File: config.mk
export PLATFORM = asap7
export DESIGN_NAME = maze_tile_reader
export DESIGN_NICKNAME = d
export VERILOG_FILES = /design/src/rtl/maze_tile_reader.sv
export SDC_FILE = /design/constraint.sdc
export NUM_CORES = 1
export LEC_CHECK = 0
export BUFFER_PORTS_ARGS = -buffer_cell BUFx2_ASAP7_75t_R
export CAP_MARGIN = 30
export CORE_ASPECT_RATIO = 1.75
export CORE_MARGIN = 0.75
export CORE_UTILIZATION = 60
export CORNER = BC
export DETAILED_ROUTE_END_ITERATION = 10
export GPL_TIMING_DRIVEN = 1
export PLACE_DENSITY = 0.94
export SLEW_MARGIN = 20
export SYNTH_ARGS = -nofsm -noshare
export SYNTH_HDL_FRONTEND = slang
export SYNTH_SLANG_ARGS = --single-unit
File: constraint.sdc
# times in ps, capacitances in fF
create_clock -name clock -period 520 [get_ports clock]
set_input_delay 104 -clock clock [delete_from_list [all_inputs] [get_ports clock]]
set_output_delay 104 -clock clock [all_outputs]
set_load 2 [all_outputs]
File: src/rtl/maze_tile_reader.sv
// Raster-order reader for the maze tile RAM. Streams one tile per valid/ready
// handshake with its coordinates and frame markers once generation has finished.
module maze_tile_reader #(
  parameter int unsigned WIDTH       = 30,
  parameter int unsigned HEIGHT      = 40,
  parameter int unsigned ADDR_WIDTH  = 11,
  parameter int unsigned COORD_WIDTH = 6
) (
  input  logic                   clock,
  input  logic                   reset,
  input  logic                   gen_end,
  input  logic                   start,
  input  logic                   continuous,
  output logic [ADDR_WIDTH-1:0]  maze_address,
  input  logic                   maze_address_data,
  output logic                   tile_valid,
  input  logic                   tile_ready,
  output logic                   tile_data,
  output logic [COORD_WIDTH-1:0] tile_x,
  output logic [COORD_WIDTH-1:0] tile_y,
  output logic                   tile_first,
  output logic                   tile_last,
  output logic                   busy,
  output logic                   frame_done
);

  typedef enum logic [1:0] {IDLE, ISSUE, WAIT, PRESENT} state_t;

  localparam logic [COORD_WIDTH-1:0] X_MAX = COORD_WIDTH'(WIDTH - 1);
  localparam logic [COORD_WIDTH-1:0] Y_MAX = COORD_WIDTH'(HEIGHT - 1);

  state_t                 state_q, state_d;
  logic [COORD_WIDTH-1:0] x_q, x_d, y_q, y_d;
  logic [ADDR_WIDTH-1:0]  addr_d;
  logic                   valid_d, data_d, first_d, last_d, busy_d, done_d;
  logic [COORD_WIDTH-1:0] tx_d, ty_d;
  logic                   at_first, at_last;

  // x_q/y_q track the tile currently being fetched or presented
  assign at_first = (x_q == '0) && (y_q == '0);
  assign at_last  = (x_q == X_MAX) && (y_q == Y_MAX);

  always_comb begin
    state_d = state_q;
    x_d     = x_q;
    y_d     = y_q;
    addr_d  = maze_address;
    valid_d = tile_valid;
    data_d  = tile_data;
    tx_d    = tile_x;
    ty_d    = tile_y;
    first_d = tile_first;
    last_d  = tile_last;
    done_d  = 1'b0;

    if (state_q != IDLE && !gen_end) begin
      // Abort wins over any handshake in the same cycle
      state_d = IDLE;
      valid_d = 1'b0;
      first_d = 1'b0;
      last_d  = 1'b0;
    end else begin
      case (state_q)
        IDLE: begin
          if (start && gen_end) begin
            state_d = ISSUE;
            addr_d  = '0;
            x_d     = '0;
            y_d     = '0;
          end
        end
        ISSUE: state_d = WAIT;
        WAIT: begin
          state_d = PRESENT;
          data_d  = maze_address_data;
          tx_d    = x_q;
          ty_d    = y_q;
          first_d = at_first;
          last_d  = at_last;
          valid_d = 1'b1;
        end
        PRESENT: begin
          if (tile_ready) begin
            valid_d = 1'b0;
            if (at_last) begin
              done_d = 1'b1;
              if (continuous) begin
                state_d = ISSUE;
                addr_d  = '0;
                x_d     = '0;
                y_d     = '0;
              end else begin
                state_d = IDLE;
              end
            end else begin
              state_d = ISSUE;
              addr_d  = maze_address + ADDR_WIDTH'(1);
              if (x_q == X_MAX) begin
                x_d = '0;
                y_d = y_q + COORD_WIDTH'(1);
              end else begin
                x_d = x_q + COORD_WIDTH'(1);
              end
            end
          end
        end
        default: state_d = IDLE;
      endcase
    end

    busy_d = (state_d != IDLE);
  end

  always_ff @(posedge clock or posedge reset) begin
    if (reset) begin
      state_q      <= IDLE;
      x_q          <= '0;
      y_q          <= '0;
      maze_address <= '0;
      tile_valid   <= 1'b0;
      tile_data    <= 1'b0;
      tile_x       <= '0;
      tile_y       <= '0;
      tile_first   <= 1'b0;
      tile_last    <= 1'b0;
      busy         <= 1'b0;
      frame_done   <= 1'b0;
    end else begin
      state_q      <= state_d;
      x_q          <= x_d;
      y_q          <= y_d;
      maze_address <= addr_d;
      tile_valid   <= valid_d;
      tile_data    <= data_d;
      tile_x       <= tx_d;
      tile_y       <= ty_d;
      tile_first   <= first_d;
      tile_last    <= last_d;
      busy         <= busy_d;
      frame_done   <= done_d;
    end
  end

endmodule

==> qor.txt, run 1 <==
Slowest-stage cell, CP: DFFASRHQNx1
Yosys warnings: 1
CP cell instances: NOR2x1 -> AOI21x1 -> OR3x1 -> XOR2x2 -> AND2x2
Routed WL: 665 um
Area Growth Syn to Fin: 17.3%
Cells after DPL: 407
CTS Sinks: 43
N_diodes: 0
Vias in the first global route: 2537
Mean Syn Cell Area: 0.135 um^2
Clk Tree Root Cell: BUFx2
Share of layout cells above drive strength 1: 27.6%
Lkg Pwr: 0.0204 uW
Setup violations, final: 0
Crit path depth: 5
P per Cell Area: 7870 nW/um^2
Critical path's largest stage delay: 71 ps
Iter 0 DRT Violations: 57
Async S/R FF share, synth: 100%
Wirelength per Cell: 1.60 um
Pins over their slew limit: 0
Max-cap viol count: 0
CTS buffer count: 5
Final min period: 273 ps
M4 usage: 2.06%
GP Congestion: 0.524
Routed length on M2: 196 um
Hold buffers post-CTS: 0
Worst Path Max Fanout: 22
Worst VDD drop: 0.00427 V
Top Ports: 36
Critical Path AT: 305 ps
Wire length on M3: 382 um
Yosys reg bits: 43
M3 Resource Use GR: 23.6%
Post-synth top cells: INVx1 (44), DFFASRHQNx1 (43), NAND2x1 (22), AO21x1 (20), OA21x2 (19)
Number of port buffers: 35
Die width: 7.39 um
Mapped Cells: 271
Gates resized, CTS repair: 0
Top-count cell post-synth: INVx1
HPWL after DPL: 511 um
Grt M2 use: 19.5%
Initial Utilization: 62.0%
Slew headroom: 49.3%
CTS tree: built
Yosys cell types: 33
Clock Latency Late Sink: 42 ps
Final hold vios: 0
Gr busiest metal: M3
Die Span Y: 11.8 um
Routed vias/inst: 6.39
RSZ-0062 raised after global routing: no
Total track usage: 10.1%
# rows: 37
Outcome: complete, no violations
FF-to-FF setup slack: 247 ps
Setup bufs post-CTS: 0
First drt pass iteration count: 4
CP delay by family, top: simple AND/OR/NAND/NOR gates
Vias: 2652
Register area share after synthesis: 44.7%
Fin crit share: 52.6%
Main flop type after synthesis: DFFASRHQNx1
Htree depth: 2
Max Clk Rate: 3660 MHz
Die footprint: 87.4 um^2
Final cell count without fillers: 415
FF-to-FF path depth: 5
M4 routed WL: 60 um
Clock slew at reported path FFs: 29 ps
Nets: 347
Setup TNS: 0 ps
Tightest Pin Transition: 162 ps
Core Region: 58.8 um^2
Synth area leader: DFFASRHQNx1
Crit start category: flip-flop
Critical path required time: 552 ps
Grt ovf: 0
WS Path Type: flip-flop to flip-flop
Remaining antenna violation count after routing: 0
Yosys top cell area share: 44.7%
First-pass GRT wire length: 1.10 mm
Crit end category: flip-flop
DRC viols: 0
Hold crit path type: flip-flop to flip-flop
Bufs and invs on worst path: 0
Skew final: 4.29 ps
Longest Clk Path Bufs: 2
Hold Path Cell Cnt: 1
Fillers: 318
Syn Std Cell Area: 36.5 um^2
Pin count of the biggest net entering global routing: 27
Synth area leaders: DFFASRHQNx1 (45%), OA21x2 (5.3%), INVx1 (5.3%), NAND2x1 (5.3%), AO21x1 (4.8%)
[logic make-up after synthesis]
family | Yosys count | share of synthesized area (%)
and+or+nand+nor | 104 | 27.5
AOI/OAI and AO/OA | 61 | 17.9
buffers and inverters | 61 | 9.43
DFF | 43 | 44.7
xor gates and xnor gates | 1 | 0.440
other | 1 | 0.120
[path summary, 6_finish.rpt]
path	startpoint	end
min in group asynchronous	reset	tile_data
max reg2reg	state_q[0]	x_q[3]
max in group asynchronous	reset	y_q[0]
min	tile_last	tile_last
min reg2reg	tile_last	tile_last
max	state_q[0]	x_q[3]
[report_power, final]
part | switching, uW | leakage [uW] | internal, uW
clock network | 41.5 | 0.000647 | 35.8
logic | 62.3 | 0.0152 | 58.6
registers | 12.2 | 0.00458 | 127
[cells in the final DEF, fill, tap and decap left out, types with 8 or more instances in the layout]
master,n
AND4x1,9
OA21x2,19
INVx1,44
NAND2x1,22
AO21x1,20
AND2x2,10
OR3x1,15
BUFx2,40
DFFASRHQNx1,43
OR2x2,8
AND3x1,9
NOR2x1,8
TIEHIx1,43
[sequential cells by signal, summed over array words and instances, names as in the netlist]
signal,count
busy,1
frame_done,1
maze_address,11
state_q,2
tile_data,1
tile_first,1
tile_last,1
tile_valid,1
tile_x,6
tile_y,6
x_q,6
y_q,6
[through the flow]
step           utilization, %  hold slack, ps  power [uW]  setup WS [ps]  cell area, um^2
2_1_floorplan               -            37.5         228            258             38.3
3_3_place_gp             70.6            38.9         259            228             41.5
3_5_place_dp             71.3            38.8         263            225             41.9
4_1_cts                  72.8            39.2         339            248             42.8
5_1_grt                  72.8            39.6         349            237             42.8
6_report                 72.8            39.1         337            247             42.8
[metal layers]
layer	vias up	part of all wire (%)
M6	0	0
M7	-	0
M2	1431	29
M3	183	57
M4	25	9.0
M1	1013	-
M5	0	3.8
[final cells by class]
| cell class | count | area [um^2] | share of cell area (%) |
|---|---|---|---|
| well taps | 74 | 2.16 | 5.04 |
| flip-flops and latches | 43 | 16.3 | 38.1 |
| inverters | 44 | 1.92 | 4.50 |
| multi-input cells | 166 | 16.7 | 39.0 |
| tie cells | 43 | 1.88 | 4.40 |
| clock inverters | 1 | 0.0729 | 0.170 |
| repair buffers | 37 | 2.99 | 6.98 |
| clock buffers | 7 | 0.773 | 1.81 |
Note: power is estimated with default switching activity, not from simulation.
==> run 2, diff against run 1 <==
--- a/config.mk
+++ b/config.mk
@@ -9,11 +9,11 @@
 export CAP_MARGIN = 30
 export CORE_ASPECT_RATIO = 1.75
 export CORE_MARGIN = 0.75
-export CORE_UTILIZATION = 60
+export CORE_UTILIZATION = 53
 export CORNER = BC
 export DETAILED_ROUTE_END_ITERATION = 10
 export GPL_TIMING_DRIVEN = 1
-export PLACE_DENSITY = 0.94
+export PLACE_DENSITY = 0.88
 export SLEW_MARGIN = 20
 export SYNTH_ARGS = -nofsm -noshare
 export SYNTH_HDL_FRONTEND = slang
==> constraint.sdc (replaced) <==
# times in ps, capacitances in fF
create_clock -name clock -period 220 [get_ports clock]
set_input_delay 44 -clock clock [delete_from_list [all_inputs] [get_ports clock]]
set_output_delay 44 -clock clock [all_outputs]
set_load 2 [all_outputs]
==> run 2 against run 1 <==
Net effect: first-iteration DRC count rose by 12%; clock skew is 1.2 ps lower; core utilization shrank 7.3 points; global-route usage is 0.89 points lower; worst setup slack got worse by 230 ps; hold slack lost 14 ps; total power rose by 130%; via count rose by 2.0%; flip-flop and latch count is the same; clock power is 98% higher; critical path type unchanged; largest cell class unchanged.
==> qor.txt, run 2 (synthesis results as in run 1) <==
Outcome: complete, no violations
CTS buffer count: 5 (unchanged)
First drt pass iteration count: 4 (unchanged)
Routed length on M2: 197 um (+0.51%)
Vias: 2705 (+2.0%)
Critical path required time: 250 ps (-302 ps)
CTS Sinks: 43 (unchanged)
Max Clk Rate: 4960 MHz (+36%)
Commonest non-fill, non-tap cell in the layout: INVx1
Slew headroom: 66.1% (+17 points)
Pins over their slew limit: 0 (unchanged)
Hold buffers post-CTS: 0 (unchanged)
Pin count of the biggest net entering global routing: 44 (+63%)
# rows: 40 (+8.1%)
Max-cap viol count: 0 (unchanged)
Clock slew at reported path FFs: 17 ps (-12 ps)
Routed WL: 681 um (+2.4%)
Fin crit share: 91.7% (+39 points)
Grt ovf: 0 (unchanged)
Internal: 505 uW (+130%)
N_diodes: 0 (unchanged)
RSZ-0062 raised after global routing: no
CTS tree: built
Most frequent cells in the layout: INVx1 (44), DFFASRHQNx1 (43), TIEHIx1 (43)
Worst VDD drop: 0.00359 V (-16%)
Clock Power Share: 19.8% (-3.1 points)
HPWL after DPL: 533 um (+4.2%)
Setup TNS: 0 ps (unchanged)
First-pass GRT wire length: 1.12 mm (+1.9%)
Largest Register: maze_address
WS Path Type: flip-flop to flip-flop
Worst Path Max Fanout: 5 (-77%)
DR top layer: M5
Comb power frac: 38.1% (+2.2 points)
Final min period: 202 ps (-71.7 ps)
Switch share: 34.5% (+0.094 points)
Sequential power share: 42.1% (+0.9 points)
Design Power: 771 uW (+130%)
Post-layout util: 65.5% (-7.3 points)
Final hold vios: 0 (unchanged)
Number of port buffers: 35 (unchanged)
Longest Clk Path Bufs: 2 (unchanged)
P per Cell Area: 17400 nW/um^2 (+120%)
Setup bufs post-CTS: 0 (unchanged)
FF-to-FF setup slack: 18 ps (-228 ps)
Design area: 44.3 um^2 (+3.6%)
Area Growth Syn to Fin: 21.5%
Max FFs per register: 11 (unchanged)
Placed cell areas: 43.7 um^2 (+4.1%)
Core Region: 67.7 um^2 (+15%)
Lkg Pwr: 0.0227 uW (+11%)
Gates resized, CTS repair: 0 (unchanged)
Share of layout cells above drive strength 1: 31.4% (+3.8 points)
Total track usage: 9.26% (-0.89 points)
Initial Utilization: 53.9% (-8.1 points)
Setup violations, final: 0 (unchanged)
GP Congestion: 0.555 (+6.0%)
Vias in the first global route: 2667 (+5.1%)
M4 routed WL: 47 um (-22%)
Wirelength per Cell: 1.55 um (-3.4%)
Wire length on M3: 411 um (+7.6%)
Clk Tree Root Cell: BUFx4
Top Ports: 36 (unchanged)
Iter 0 DRT Violations: 64 (+12%)
Crit end category: flip-flop
Skew final: 3.11 ps (-1.19 ps)
Tightest Pin Transition: 108 ps (-53.9 ps)
Critical Path AT: 231 ps (-74 ps)
Die footprint: 96.9 um^2 (+11%)
Crit start category: flip-flop
Net Sw Power: 266 uW (+130%)
Remaining antenna violation count after routing: 0 (unchanged)
Hold crit path type: input port to flip-flop
Htree depth: 2 (unchanged)
Die width: 7.77 um (+5.1%)
Clock Latency Late Sink: 43 ps (about the same)
Die Span Y: 12.5 um (+5.6%)
DRC viols: 0 (unchanged)
Routed vias/inst: 6.15 (-3.8%)
Nets: 367 (+5.8%)
==> run 2: changes by cell type in the layout (fill, tap and decap cells not counted), moves of 2 or more <==
cell / before / now
BUFx12: 2 / 0
BUFx4: 0 / 5
BUFx3: 0 / 21
BUFx2: 40 / 36
==> run 2: final cells by class <==
| cell class | instances | area (um^2) |
|---|---|---|
| fill | 365 | 23.3 |
| sequential | 43 | 16.3 |
| timing repair buffer | 57 | 4.53 |
| tie | 43 | 1.88 |
| inverter | 44 | 1.92 |
| tap | 80 | 2.33 |
| multi-input combinational | 166 | 16.7 |
| clock buffer | 6 | 0.583 |
| clock inverter | 1 | 0.0729 |
==> run 2: per-layer routing <==
metal  GRT usage, %  vias up
M1                -     1052
M2             15.6     1484
M3             23.3      142
M4             1.99       27
M5             3.41        0
M6                0        0
M7                0        -
==> run 2: worst max-delay path, stage by stage (launching register included) <==
cell	delay (ps)
DFFASRHQNx1	53
OR5x1	43
OR2x2	24
OR5x1	38
OAI21x1	10
AND3x1	19
==> run 2: path summary, 6_finish.rpt <==
check                             startpoint          endpoint  cells past startpoint
min                        maze_address_data         tile_data                      3
min reg2reg                        tile_last         tile_last                      1
max reg2reg                  maze_address[0]  maze_address[10]                      5
min in group asynchronous              reset         tile_x[5]                      3
max                          maze_address[0]  maze_address[10]                      5
max in group asynchronous              reset   maze_address[8]                      3
==> run 2: power by group through the flow <==
| stage | Sequential, uW | Combinational [uW] | Clock [uW] |
|---|---|---|---|
| 6_report | 324 | 294 | 153 |
| 5_1_grt | 327 | 309 | 164 |
| 4_1_cts | 325 | 296 | 157 |
| 3_5_place_dp | 331 | 295 | 0 |
| 3_3_place_gp | 330 | 291 | 0 |
| 2_1_floorplan | 328 | 212 | 0 |
==> run 2: stage by stage <==
| stage | std cells | worst slack, ps | hold slack, ps |
|---|---|---|---|
| after floorplan | 313 | 17.8 | 37.5 |
| after global placement | 433 | 17.3 | 38.9 |
| after detailed placement | 433 | 14.9 | 39.0 |
| after CTS | 440 | 19.3 | 24.2 |
| after global routing | 440 | 11.6 | 23.3 |
| final | 440 | 18.3 | 25.3 |
==> run 3, diff against run 2 <==
--- a/config.mk
+++ b/config.mk
@@ -7,7 +7,7 @@
 export LEC_CHECK = 0
 export BUFFER_PORTS_ARGS = -buffer_cell BUFx2_ASAP7_75t_R
 export CAP_MARGIN = 30
-export CORE_ASPECT_RATIO = 1.75
+export CORE_ASPECT_RATIO = 0.6
 export CORE_MARGIN = 0.75
 export CORE_UTILIZATION = 53
 export CORNER = BC
==> run 3 against run 2 <==
Net effect: maximum frequency is 2.6% lower; global-route usage rose by 0.22 points; non-clock buffer count is 1 lower; largest cell class unchanged; routed wire length grew 4.6%; combinational power about the same; first-iteration DRC count fell by 14%; sequential power barely moved.
==> qor.txt, run 3 (synthesis results as in run 1) <==
Worst Path Max Fanout: 12 (+7)
# rows: 23 (-43%)
Slew headroom: 66.2% (about the same)
Max Clk Rate: 4830 MHz (-2.6%)
P per Cell Area: 19000 nW/um^2 (+8.9%)
WS Path Type: flip-flop to flip-flop
Fillers: 354 (-3.0%)
Reg2reg start: state_q[1]
Grt ovf: 0 (unchanged)
Wirelength per Cell: 1.75 um (+13%)
Most frequent cells in the layout: INVx1 (44), DFFASRHQNx1 (43), TIEHIx1 (43)
Initial Utilization: 54.9% (+1.0 points)
Hold crit path type: input port to flip-flop
Hold buffers post-CTS: 0 (unchanged)
First drt pass iteration count: 3 (-1)
First-pass GRT wire length: 1.17 mm (+4.4%)
HP Start: maze_address_data
Pins over their slew limit: 0 (unchanged)
FF-to-FF path depth: 5 (unchanged)
Setup TNS: 0 ps (unchanged)
Setup crit start: state_q[1]
Worst VDD drop: 0.00813 V (+130%)
Pin count of the biggest net entering global routing: 44 (unchanged)
Routed WL: 712 um (+4.6%)
GP Congestion: 0.566 (+2.0%)
Setup bufs post-CTS: 0 (unchanged)
Setup violations, final: 0 (unchanged)
Clk Tree Root Cell: BUFx4
Final min period: 207 ps (+5.33 ps)
Routed vias/inst: 6.95 (+13%)
Die width: 12.2 um (+57%)
Vias in the first global route: 2583 (-3.1%)
Remaining antenna violation count after routing: 0 (unchanged)
Gates resized, CTS repair: 0 (unchanged)
Nets: 366 (-0.27%)
Fin crit share: 94.1% (+2.4 points)
Max-cap viol count: 0 (unchanged)
N_diodes: 0 (unchanged)
Crit start category: flip-flop
Clock slew at reported path FFs: 19 ps (+2 ps)
Endpoint, Worst Hold: tile_data
Die Span Y: 7.93 um (-36%)
Longest Clk Path Bufs: 2 (unchanged)
CTS Sinks: 43 (unchanged)
Reg-to-reg endpoint: maze_address[4]
Total track usage: 9.48% (+0.22 points)
Top Ports: 36 (unchanged)
Max FFs per register: 11 (unchanged)
FF-to-FF setup slack: 13 ps (-5 ps)
DRC viols: 0 (unchanged)
Critical Path AT: 237 ps (+5 ps)
Die footprint: 96.8 um^2 (-0.16%)
Iter 0 DRT Violations: 55 (-14%)
HPWL after DPL: 544 um (+2.1%)
Critical path required time: 250 ps (about the same)
Share of layout cells above drive strength 1: 31.4% (unchanged)
Core Region: 66.4 um^2 (-1.9%)
Lkg Pwr: 0.0229 uW (+0.85%)
RSZ-0062 raised after global routing: no
Outcome: complete, no violations
Htree depth: 2 (unchanged)
Commonest non-fill, non-tap cell in the layout: INVx1
Skew final: 2.69 ps (-0.415 ps)
Number of port buffers: 35 (unchanged)
Vias: 2820 (+4.3%)
Hold slack final: 23.9 ps (-1.40 ps)
Tightest Pin Transition: 108 ps (-0.180 ps)
CTS buffer count: 5 (unchanged)
Largest Register: maze_address
Final hold vios: 0 (unchanged)
Area Growth Syn to Fin: 19.5%
Hold Path Cell Cnt: 3 (unchanged)
Crit end category: flip-flop
CTS tree: built
Clock Latency Late Sink: 43 ps (about the same)
[run 3: changes by cell type in the layout (fill, tap and decap cells not counted)]
cell / delta
BUFx12: +1
BUFx2: -1
BUFx3: -1
BUFx8: +1
[run 3: power by group]
part | switching (uW) | total (uW) | internal, uW
clock | 98.3 | 206 | 108
sequential | 24.7 | 324 | 300
combinational | 154 | 295 | 141
[run 3: how the worst max path moves through the flow]
| stage | endpoint | slack [ps] | cells after the start |
|---|---|---|---|
| 6_report | maze_address[4] | 13 | 5 |
| 5_1_grt | maze_address[4] | 10 | 5 |
| 4_1_cts | maze_address[4] | 17 | 5 |
| 3_5_place_dp | maze_address[4] | 13 | 6 |
| 3_3_place_gp | maze_address[4] | 16 | 6 |
| 2_1_floorplan | maze_address[8] | 18 | 8 |
[run 3: layout make-up]
type	instances	area [um^2]	share of cell area (%)
Inverter	44	1.92	4.42
Clock buffer	7	0.919	2.11
Tap cell	46	1.34	3.08
Clock inverter	1	0.0729	0.167
Sequential cell	43	16.3	37.4
Timing Repair Buffer	56	4.45	10.2
Multi-Input combinational cell	166	16.7	38.3
Tie cell	43	1.88	4.32
[run 3: stage by stage]
stage / total power [uW] / utilization [%] / cells / worst slack [ps] / area (um^2)
after floorplan: 540 / - / 313 / 17.8 / 38.3
after global placement: 623 / 64.1 / 398 / 15.7 / 42.6
after detailed placement: 627 / 64.1 / 398 / 12.6 / 42.6
after CTS: 830 / 65.6 / 406 / 17.0 / 43.6
after global routing: 856 / 65.6 / 406 / 9.75 / 43.6
final: 826 / 65.6 / 406 / 13.0 / 43.6
[run 3: routing by layer]
layer	vias to the layer above	wire length, um	part of all wire [%]	track usage [%]
M6	0	0	0	0
M3	200	323	45	17.6
M7	-	0	0	0
M4	23	88	12	2.97
M1	1051	-	-	-
M2	1546	282	40	23.8
M5	0	17	2.4	1.94
[run 3: worst max-delay path, cell delays in order, from the launching register on]
cell and delay, ps:
DFFASRHQNx1 52, AND4x1 35, AO21x2 30, OA21x2 27, AND5x1 31, AO221x1 16
